===== src/rtl/wb_port_arbiter_pkg.sv =====
`default_nettype none
// ============================================================================
// Module      : wb_port_arbiter_pkg
// Description : Shared select codes, constants, FSM encoding and queue entry
//               type for the register-file write-port arbiter.
// Revision    : 1.0 - initial release
// ============================================================================
package wb_port_arbiter_pkg;

    // Destination select codes for the A requester
    localparam logic [1:0] SEL_RD = 2'b00;  // instr[15:11]
    localparam logic [1:0] SEL_RT = 2'b01;  // instr[20:16]
    localparam logic [1:0] SEL_RA = 2'b10;  // link register
    localparam logic [1:0] SEL_RS = 2'b11;  // instr[25:21]

    localparam logic [4:0] REG_RA = 5'd31;

    // Cycles a B head may wait before the port is forced to B
    localparam int STARVE_MAX = 4;

    typedef enum logic [0:0] {
        ST_NORM  = 1'b0,
        ST_FORCE = 1'b1
    } arb_state_t;

    typedef struct packed {
        logic [4:0]  dest;
        logic [31:0] data;
    } wb_entry_t;

endpackage
`default_nettype wire


===== src/rtl/wb_fifo2.sv =====
`default_nettype none
// ============================================================================
// Module      : wb_fifo2
// Description : Small {dest, data} FIFO buffering long-latency B results.
//               Push is ignored when full, pop is ignored when empty.
// Revision    : 1.0 - initial release
// ============================================================================
module wb_fifo2
    import wb_port_arbiter_pkg::*;
#(
    parameter int DEPTH = 2
) (
    input  logic      clk,
    input  logic      rst,
    input  logic      push,
    input  wb_entry_t push_data,
    input  logic      pop,
    output logic      full,
    output logic      empty,
    output wb_entry_t head
);

    localparam int c_PTR_W = (DEPTH > 1) ? $clog2(DEPTH) : 1;

    wb_entry_t            r_mem [DEPTH];
    logic [c_PTR_W-1:0]   r_wptr;
    logic [c_PTR_W-1:0]   r_rptr;
    logic [c_PTR_W:0]     r_count;
    logic                 w_push;
    logic                 w_pop;

    assign full   = (r_count == (c_PTR_W + 1)'(DEPTH));
    assign empty  = (r_count == '0);
    assign head   = r_mem[r_rptr];
    assign w_push = push && !full;
    assign w_pop  = pop && !empty;

    // Storage array; contents are meaningless while the count says empty
    always_ff @(posedge clk) begin
        if (w_push) begin
            r_mem[r_wptr] <= push_data;
        end
    end

    // Pointers and occupancy; reset discards everything queued
    always_ff @(posedge clk or posedge rst) begin
        if (rst) begin
            r_wptr  <= '0;
            r_rptr  <= '0;
            r_count <= '0;
        end else begin
            if (w_push) begin
                r_wptr <= r_wptr + c_PTR_W'(1);
            end
            if (w_pop) begin
                r_rptr <= r_rptr + c_PTR_W'(1);
            end
            case ({w_push, w_pop})
                2'b10:   r_count <= r_count + 1'b1;
                2'b01:   r_count <= r_count - 1'b1;
                default: r_count <= r_count;
            endcase
        end
    end

endmodule
`default_nettype wire


===== src/rtl/wb_port_arbiter.sv =====
`default_nettype none
// ============================================================================
// Module      : wb_port_arbiter
// Description : Shares the register-file write port between pipeline
//               writeback (A) and queued long-latency results (B), with
//               starvation protection and a pending-write scoreboard.
// Revision    : 1.0 - initial release
// ============================================================================
module wb_port_arbiter #(
    parameter int DEPTH      = 2,
    parameter int STARVE_MAX = 4
) (
    input  logic        clk,
    input  logic        rst,
    input  logic        a_valid,
    input  logic [31:0] a_instr,
    input  logic [1:0]  a_sel,
    input  logic [31:0] a_data,
    input  logic        b_issue,
    input  logic [4:0]  b_issue_dest,
    input  logic        b_valid,
    output logic        b_ready,
    input  logic [4:0]  b_dest,
    input  logic [31:0] b_data,
    output logic        stall_a,
    output logic        rf_we,
    output logic [4:0]  rf_waddr,
    output logic [31:0] rf_wdata,
    output logic [31:0] busy,
    output logic        err
);

    import wb_port_arbiter_pkg::*;

    localparam int c_CNT_W = $clog2(STARVE_MAX + 1);

    arb_state_t          r_state;
    arb_state_t          w_state_nxt;
    logic [c_CNT_W-1:0]  r_cnt;
    logic [c_CNT_W-1:0]  w_cnt_nxt;
    logic [4:0]          w_a_dest;
    logic                w_grant_a;
    logic                w_drain;
    logic                w_full;
    logic                w_empty;
    logic                w_push;
    wb_entry_t           w_head;
    wb_entry_t           w_push_entry;
    logic [31:0]         w_busy_nxt;
    logic                w_unused;

    // Instruction bits outside the register fields never affect the address
    assign w_unused = ^{a_instr[31:26], a_instr[10:0]};

    assign b_ready      = !w_full;
    assign w_push       = b_valid && !w_full;
    assign w_push_entry = '{dest: b_dest, data: b_data};
    assign stall_a      = (r_state == ST_FORCE);

    wb_fifo2 #(
        .DEPTH (DEPTH)
    ) u_fifo (
        .clk       (clk),
        .rst       (rst),
        .push      (w_push),
        .push_data (w_push_entry),
        .pop       (w_drain),
        .full      (w_full),
        .empty     (w_empty),
        .head      (w_head)
    );

    // Resolve the A destination register from the select code
    always_comb begin
        w_a_dest = a_instr[15:11];
        case (a_sel)
            SEL_RD:  w_a_dest = a_instr[15:11];
            SEL_RT:  w_a_dest = a_instr[20:16];
            SEL_RA:  w_a_dest = REG_RA;
            SEL_RS:  w_a_dest = a_instr[25:21];
            default: w_a_dest = a_instr[15:11];
        endcase
    end

    // Port grant, starvation count and next state; FORCE is entered on the
    // same edge that brings the wait count up to STARVE_MAX
    always_comb begin
        w_grant_a   = 1'b0;
        w_drain     = 1'b0;
        w_state_nxt = ST_NORM;
        w_cnt_nxt   = '0;
        case (r_state)
            ST_NORM: begin
                w_grant_a = a_valid;
                w_drain   = !a_valid && !w_empty;
            end
            ST_FORCE: begin
                w_drain   = !w_empty;
            end
            default: begin
                w_grant_a = 1'b0;
                w_drain   = 1'b0;
            end
        endcase
        if (!w_empty && !w_drain) begin
            w_cnt_nxt = r_cnt + 1'b1;
        end
        if ((r_state == ST_NORM) && (w_cnt_nxt == c_CNT_W'(STARVE_MAX))) begin
            w_state_nxt = ST_FORCE;
        end
    end

    // FSM state and starvation counter registers
    always_ff @(posedge clk or posedge rst) begin
        if (rst) begin
            r_state <= ST_NORM;
            r_cnt   <= '0;
        end else begin
            r_state <= w_state_nxt;
            r_cnt   <= w_cnt_nxt;
        end
    end

    // Registered register-file write; r0 targets still consume the grant
    always_ff @(posedge clk or posedge rst) begin
        if (rst) begin
            rf_we    <= 1'b0;
            rf_waddr <= '0;
            rf_wdata <= '0;
        end else if (w_grant_a) begin
            rf_we    <= (w_a_dest != 5'd0);
            rf_waddr <= w_a_dest;
            rf_wdata <= a_data;
        end else if (w_drain) begin
            rf_we    <= (w_head.dest != 5'd0);
            rf_waddr <= w_head.dest;
            rf_wdata <= w_head.data;
        end else begin
            rf_we    <= 1'b0;
        end
    end

    // Scoreboard update: clear on drain, then set on issue so the set wins
    always_comb begin
        w_busy_nxt = busy;
        if (w_drain) begin
            w_busy_nxt[w_head.dest] = 1'b0;
        end
        if (b_issue) begin
            w_busy_nxt[b_issue_dest] = 1'b1;
        end
        w_busy_nxt[0] = 1'b0;
    end

    // Scoreboard register and sticky protocol-violation flag
    always_ff @(posedge clk or posedge rst) begin
        if (rst) begin
            busy <= '0;
            err  <= 1'b0;
        end else begin
            busy <= w_busy_nxt;
            if (stall_a && a_valid) begin
                err <= 1'b1;
            end
        end
    end

endmodule
`default_nettype wire


===== config.mk =====
export PLATFORM = ihp-sg13g2
export DESIGN_NAME = wb_port_arbiter
export DESIGN_NICKNAME = d
export VERILOG_FILES = /design/src/rtl/wb_port_arbiter_pkg.sv /design/src/rtl/wb_fifo2.sv /design/src/rtl/wb_port_arbiter.sv
export SDC_FILE = /design/constraint.sdc
export NUM_CORES = 1
export LEC_CHECK = 0
export BUFFER_PORTS_ARGS = -buffer_cell sg13g2_buf_2
export CORE_ASPECT_RATIO = 1.75
export CORE_MARGIN = 20
export CORE_UTILIZATION = 43
export CTS_BUF_LIST = sg13g2_buf_2
export DETAILED_ROUTE_END_ITERATION = 8
export GPL_TIMING_DRIVEN = 0
export PLACE_DENSITY = 0.71
export SLEW_MARGIN = 0
export SYNTH_ARGS = -nofsm -noshare
export SYNTH_HDL_FRONTEND = slang
export SYNTH_SLANG_ARGS = --single-unit
export TNS_END_PERCENT = 20

===== constraint.sdc =====
create_clock -name clk -period 2.46 [get_ports clk]
set_input_delay 0.369 -clock clk [delete_from_list [all_inputs] [get_ports clk]]
set_output_delay 0.369 -clock clk [all_outputs]
set_load 0.05 [all_outputs]

# After elaboration in Yosys (flattened, before gate mapping)
# Memories as Yosys holds them, arrays and structs flattened.
# Cells that the tools add are included.
[word_totals]
reg_bits = 78
ram_bits = 74
input_bits = 113
wordCells = 70
latch_bits = 0
output_inout_bits = 73
romBits = 0
mem_count = 1
[memory_table]
columns = ["memory", "depth", "word_bits", "read_ports", "rd_clocked_by_memory_dff", "write_ports", "line_no", "rtl"]
rows = [
  ["u_fifo.r_mem", 2, 37, 1, 0, 1, "wb_fifo2.sv:25", "wb_entry_t r_mem [DEPTH];"],
]
[op_classes]
n_shift = 0
n_mux = 20
reduce_logical = 19
div = 0
order_cmp = 4
bitwise = 4
add_sub_neg = 5
n_mul = 0
eq_ne = 7
[ops]
columns = ["op", "count"]
rows = [
  ["2-to-1 mux 32 bit", 4],
  ["AND 32 bit", 1],
  ["inverter 32 bit", 1],
  ["bitwise OR 32 bit", 1],
  ["case mux 5 bit (4 select lines)", 1],
  ["< comparator 5 x 6 -> 1 bit, second input constant", 2],
  ["demux 1 bit (select 5 bit)", 2],
  ["greater-or-equal comparator 5 x 1 -> 1 bit, second input constant", 2],
  ["2-to-1 mux 5 bit", 2],
  ["nonzero test 5 bit", 2],
  ["logical AND 1 bit", 9],
  ["== test 2 bit, second input constant", 4],
  ["2-to-1 mux 1 bit", 8],
  ["== test 2 x 1 -> 1 bit, second input constant", 2],
  ["logical NOT 1 bit", 4],
  ["logical NOT 2 bit", 2],
  ["case mux 2 bit (2 select lines)", 1],
  ["nonzero test 2 bit", 2],
  ["adder 3 x 1 -> 3 bit, second input constant", 1],
  ["== test 3 bit, second input constant", 1],
  ["2-to-1 mux 3 bit", 1],
  ["adder 1 bit, second input constant", 2],
  ["adder 2 x 1 -> 2 bit, second input constant", 1],
  ["case mux 1 bit (2 select lines)", 1],
  ["other kinds (2)", 2],
]

# Depth between registers and ports, before layout
[logic_depth]
depth_word = 10
mapped_depth = 7
mapped_depth_nobuf = 4

# Modules after synthesis
# A second synthesis with hierarchy kept.
[hier_totals]
hier_cells = 598
hier_area_um2 = 12847.7
[modules_own_cells]
columns = ["module", "area_each_um2", "n_inst", "cells_per_inst", "seq_area_each_um2"]
rows = [
  ["wb_fifo2", 6424.8, 1, 224, 3821.1],
  ["wb_port_arbiter", 6422.9, 1, 374, 3625.2],
]

# Least setup slack after synthesis
# Ideal clock, no wire load.
[synth_path]
path_type = "register to register"
from = "register u_fifo.r_count[0]"
to = "memory u_fifo.r_mem[1][33] in the netlist's numbering"
path_slack_ns = 1.267
t_arrival_ns = 1.071
stages_incl_launch_ff = 6
required_ns = 2.338
n_path_buf = 2
cell_sequence = "dfrbpq_1 nand2b_1 nand3_1 buf_4 buf_4 mux2_1"
[synth_between]
elab_chain_cells = 6
[synth_lines]
columns = ["item", "line_no", "rtl"]
rows = [
  ["start, declared", "wb_fifo2.sv:28", "logic [c_PTR_W:0] r_count;"],
  ["start signal, assigned", "wb_fifo2.sv:59", "2'b10: r_count <= r_count + 1'b1;"],
  ["start signal, assigned", "wb_fifo2.sv:60", "2'b01: r_count <= r_count - 1'b1;"],
  ["start signal, assigned", "wb_fifo2.sv:61", "default: r_count <= r_count;"],
  ["== test 2 bit *", "wb_fifo2.sv:32", "assign full = (r_count == (c_PTR_W + 1)'(DEPTH));"],
  ["logical NOT 1 bit *", "n/a", ""],
  ["named net b_ready", "wb_port_arbiter.sv:22", "output logic b_ready,"],
  ["logical AND 1 bit", "wb_port_arbiter.sv:56", "assign w_push = b_valid && !w_full;"],
  ["logical AND 1 bit *", "wb_fifo2.sv:35", "assign w_push = push && !full;"],
  ["2-to-1 mux 1 bit *", "wb_fifo2.sv:40", "if (w_push) begin"],
  ["2-to-1 mux 1 bit (implied by the code) *", "wb_fifo2.sv:41", "r_mem[r_wptr] <= push_data;"],
  ["end, declared", "wb_fifo2.sv:25", ""],
]
# The timed path passes the listed nets; every way through them passes the cells marked *.

# Worst setup path after layout
[layout_path]
from = "register u_fifo.r_rptr"
to = "register rf_wdata[18]"
[layout_between]
elab_chain_cells = 3
[layout_lines]
columns = ["item", "line_no", "rtl"]
rows = [
  ["start, declared", "wb_fifo2.sv:27", "logic [c_PTR_W-1:0] r_rptr;"],
  ["start signal, assigned", "wb_fifo2.sv:56", "r_rptr <= r_rptr + c_PTR_W'(1);"],
  ["memory (2 x 37 bit)", "n/a", ""],
  ["2-to-1 mux 32 bit", "wb_port_arbiter.sv:134", "end else if (w_drain) begin"],
  ["2-to-1 mux 32 bit", "wb_port_arbiter.sv:130", "end else if (w_grant_a) begin"],
  ["end signal, assigned", "wb_port_arbiter.sv:133", "rf_wdata <= a_data;"],
  ["end signal, assigned", "wb_port_arbiter.sv:137", "rf_wdata <= w_head.data;"],
  ["end, declared", "wb_port_arbiter.sv:28", "output logic [31:0] rf_wdata,"],
]
# No other way between the ends. The select of a mux whose other input is x is not followed.
# A chain may end at the register's enable or synchronous reset.

==> summary.md <==
| Metric | Value |
|---|---|
| Outcome | `finished with violations` |
| Failing checks | `max-fanout violations` |
| WL Metal2 | `16400 µm` |
| Sequential-to-total area share from yosys stat | `0.569` |
| Crit path from | `u_fifo.r_rptr$_DFFE_PP0P_` |
| Share of layout cells above drive strength 1 | `0.239` |
| Metal4 wire len | `a little under 1000 µm` |
| CP endpoint kind | `flip-flop` |
| Pwr per Cell Area | `around 650 nW/µm²` |
| Setup Buffers After CTS | `0` |
| CTS tree | `done` |
| Multi-input gate area | `4900 µm²` |
| Drt total wl | `a little over 30000 µm` |
| Clock Skew | `between 0.02 and 0.025 ns` |
| CTS Buffer Depth | `3` |
| Remaining antenna violation count after routing | `0` |
| Final WS setup | `between 0.7 and 0.8 ns` |
| Port Buf Inserts | `~160` |
| Nets | `between 1000 and 1500` |
| Syn Inst Count | `between 600 and 700` |
| Fin crit share | `0.694` |
| Slew Limit Fails | `0` |
| Reg2Reg Capture Point | `rf_wdata[18]$_DFFE_PP0P_` |
| Area grow syn2layout | `21.8%` |
| MaxCap Viol Count | `0` |
| RSZ-0062 raised after global routing | `false` |
| Synth cell types | `31` |
| Total power | `about 10 mW` |
| Most common cell after layout, fill and taps aside | `buf_2` |
| Max Freq | `between 500 and 600 MHz` |
| R2r setup slk | `~0.75 ns` |
| Final setup violating endpoints | `0` |
| Hpwl dp | `about 25000 µm` |
| Leak pwr | `about 950 nW` |
| Arrival time at the worst endpoint | `2.01 ns` |
| Post-synthesis register bit count | `between 150 and 200` |
| Critical Path Fanout Max | `8` |
| Hold Crit Class | `primary input to flip-flop` |
| Cts repair resizes | `0` |
| R2r worst-path depth | `9` |
| Via count | `roughly 5800` |
| Hold_buf cts | `0` |
| Register area | `7450 µm²` |
| Global route overflow | `0` |
| Clock transition at path regs | `approximately 0.070 ns` |
| DR WL/cell | `30.4 µm` |
| Peak supply drop | `6.35 mV` |
| Initial Util | `0.439` |
| Metal3 wire len | `13000 µm` |
| Reg-to-Reg Start | `u_fifo.r_rptr$_DFFE_PP0P_` |
| Worst-Margin Slew | `between 0.4 and 0.5 ns` |
| Root Buffer | `buf_2` |
| Core ar. | `about 30000 µm²` |
| Vias per std cell | `slightly below 6` |
| CTS buffer count | `between 40 and 50` |
| Num tapcells | `0` |
| Initial antenna violation count | `0` |
| CP Launch Type | `flip-flop` |
| Top cells by area, synth | `dfrbpq_1, mux2_1, o21ai_1` |
| Post-route DRC | `0` |
| Placer Congestion | `between 0.5 and 0.6` |
| 1st-iter DRT viols | `~290` |
| Final hold viol count | `0` |
| First-pass GRT wire length | `roughly 44000 µm` |
| Final min period | `around 1.7 ns` |
| Path type of the worst setup path | `flip-flop to flip-flop` |
| Clock Sinks | `between 150 and 200` |
| Die W | `roughly 170 µm` |
| Yosys warns | `1` |
| IO Count | `around 190` |
| Setup crit end | `rf_wdata[18]$_DFFE_PP0P_` |
| Fillers | `1700` |
| Pre-CTS WS | `approximately 0.72 ns` |
| Max-fanout violation count | `1` |
| Total global-route track usage | `0.0877` |
| Slew HR | `0.840` |
| Vert. Die Dim | `271 µm` |
| TritonRoute pass-1 iters | `4` |
| TNS Setup | `0 ns` |
| Largest net degree at the start of global routing | `17` |
| Worst-skew pair later-pin latency | `0.43 ns` |
| H-tree levels | `5` |
| Yosys top cell by area | `dfrbpq_1` |
| Commonest non-fill, non-tap cells in the layout | `buf_2, dfrbpq_1, mux2_1` |
| Vias in the first global route | `between 5000 and 6000` |
| Synth top area share | `0.569` |
| Die footprint | `~47000 µm²` |
| # diodes | `0` |
| Worst EP required | `approximately 2.8 ns` |
| Mapped cell area | `approximately 13000 µm²` |
| Core Rows | `60` |
| Synth Area per Inst | `20.0 µm²` |
-- synthesized netlist by cell type, drive strengths merged --
library cell  count
nand4             5
xor2              1
a22oi             1
or3               1
nand3             6
nor4             11
and2              6
nor2             12
buf              46
or2               5
nand3b            4
nor2b            36
xnor2             4
dfrbpq          152
a21oi            37
inv              34
nand2b            9
and3              1
a21o              2
tiehi             1
nand2            58
nor3             25
mux2            124
o21ai            72
tielo             1
-- through the flow --
stage / utilization / hold WS (ns) / instance area, µm² / cells
finish: 0.534 / 0.126 / 15900 / 996
global route: 0.534 / 0.0561 / 15900 / 996
CTS: 0.534 / 0.106 / 15900 / 996
detailed placement: 0.518 / 0.268 / 15500 / 939
global placement: 0.506 / 0.261 / 15100 / 889
floorplan: - / 0.249 / 13600 / 727
-- critical path, cell delays in order (launching register included) --
cell and delay (ns):
dfrbpq_1 0.26, buf_16 0.11, buf_1 0.19, buf_2 0.15, buf_1 0.21, buf_2 0.15, buf_1 0.18, a21oi_1 0.10
o21ai_1 0.12, mux2_1 0.12
-- worst min-delay path by stage --
| stage | slack, ns | end | cells past startpoint | from |
|---|---|---|---|---|
| floorplan | 0.25 | stall_a$_DFF_PP0_ | 1 | r_cnt[2]$_DFF_PP0_ |
| global placement | 0.26 | stall_a$_DFF_PP0_ | 1 | r_cnt[2]$_DFF_PP0_ |
| detailed placement | 0.27 | stall_a$_DFF_PP0_ | 1 | r_cnt[2]$_DFF_PP0_ |
| CTS | 0.11 | rf_wdata[4]$_DFFE_PP0P_ | 2 | a_data[4] |
| global route | 0.06 | rf_wdata[20]$_DFFE_PP0P_ | 2 | a_data[20] |
| finish | 0.13 | rf_wdata[4]$_DFFE_PP0P_ | 2 | a_data[4] |
-- flip-flops by register name, summed over array words and instances, names as in the netlist --
| name | cells |
|---|---|
| rf_wdata | 32 |
| err | 1 |
| r_cnt | 3 |
| busy | 31 |
| u_fifo.r_mem | 74 |
| u_fifo.r_wptr | 1 |
| u_fifo.r_count | 2 |
| rf_waddr | 5 |
| u_fifo.r_rptr | 1 |
| stall_a | 1 |
| rf_we | 1 |
-- power breakdown --
| part | total (mW) | internal, mW | switching [mW] |
|---|---|---|---|
| sequential | 5.31 | 4.90 | 0.404 |
| combinational | 4.11 | 1.70 | 2.40 |
| clock | 1.03 | 0.402 | 0.622 |
| total | 10.4 | 7.01 | 3.43 |
-- area by class of cell --
class | instances | share of cell area
clock buffer | 49 | 0.0279
clock inverter | 8 | 0.00273
inverter | 34 | 0.0116
multi-input combinational | 420 | 0.308
sequential | 152 | 0.467
tie | 75 | 0.0341
timing repair buffer | 212 | 0.115
buffer | 46 | 0.0339
-- routing by layer --
layer / share of wire / up-vias / GRT usage
Metal3: 0.43 / 128 / 0.132
Metal4: 0.032 / 0 / 0.000386
Metal1: - / 2960 / -
Metal2: 0.54 / 2700 / 0.228
Metal5: 0 / - / 0
-- kinds of logic after synthesis --
logic type,Yosys count,share of synthesized area
AO/OA/AOI/OAI,112,0.0787
other,2,0.00111
buffers and inverters,80,0.0554
multiplexers,124,0.172
flip-flops,152,0.569
AND/OR/NAND/NOR,179,0.118
XOR/XNOR,5,0.00554
Power figures use the tool's default switching activity.
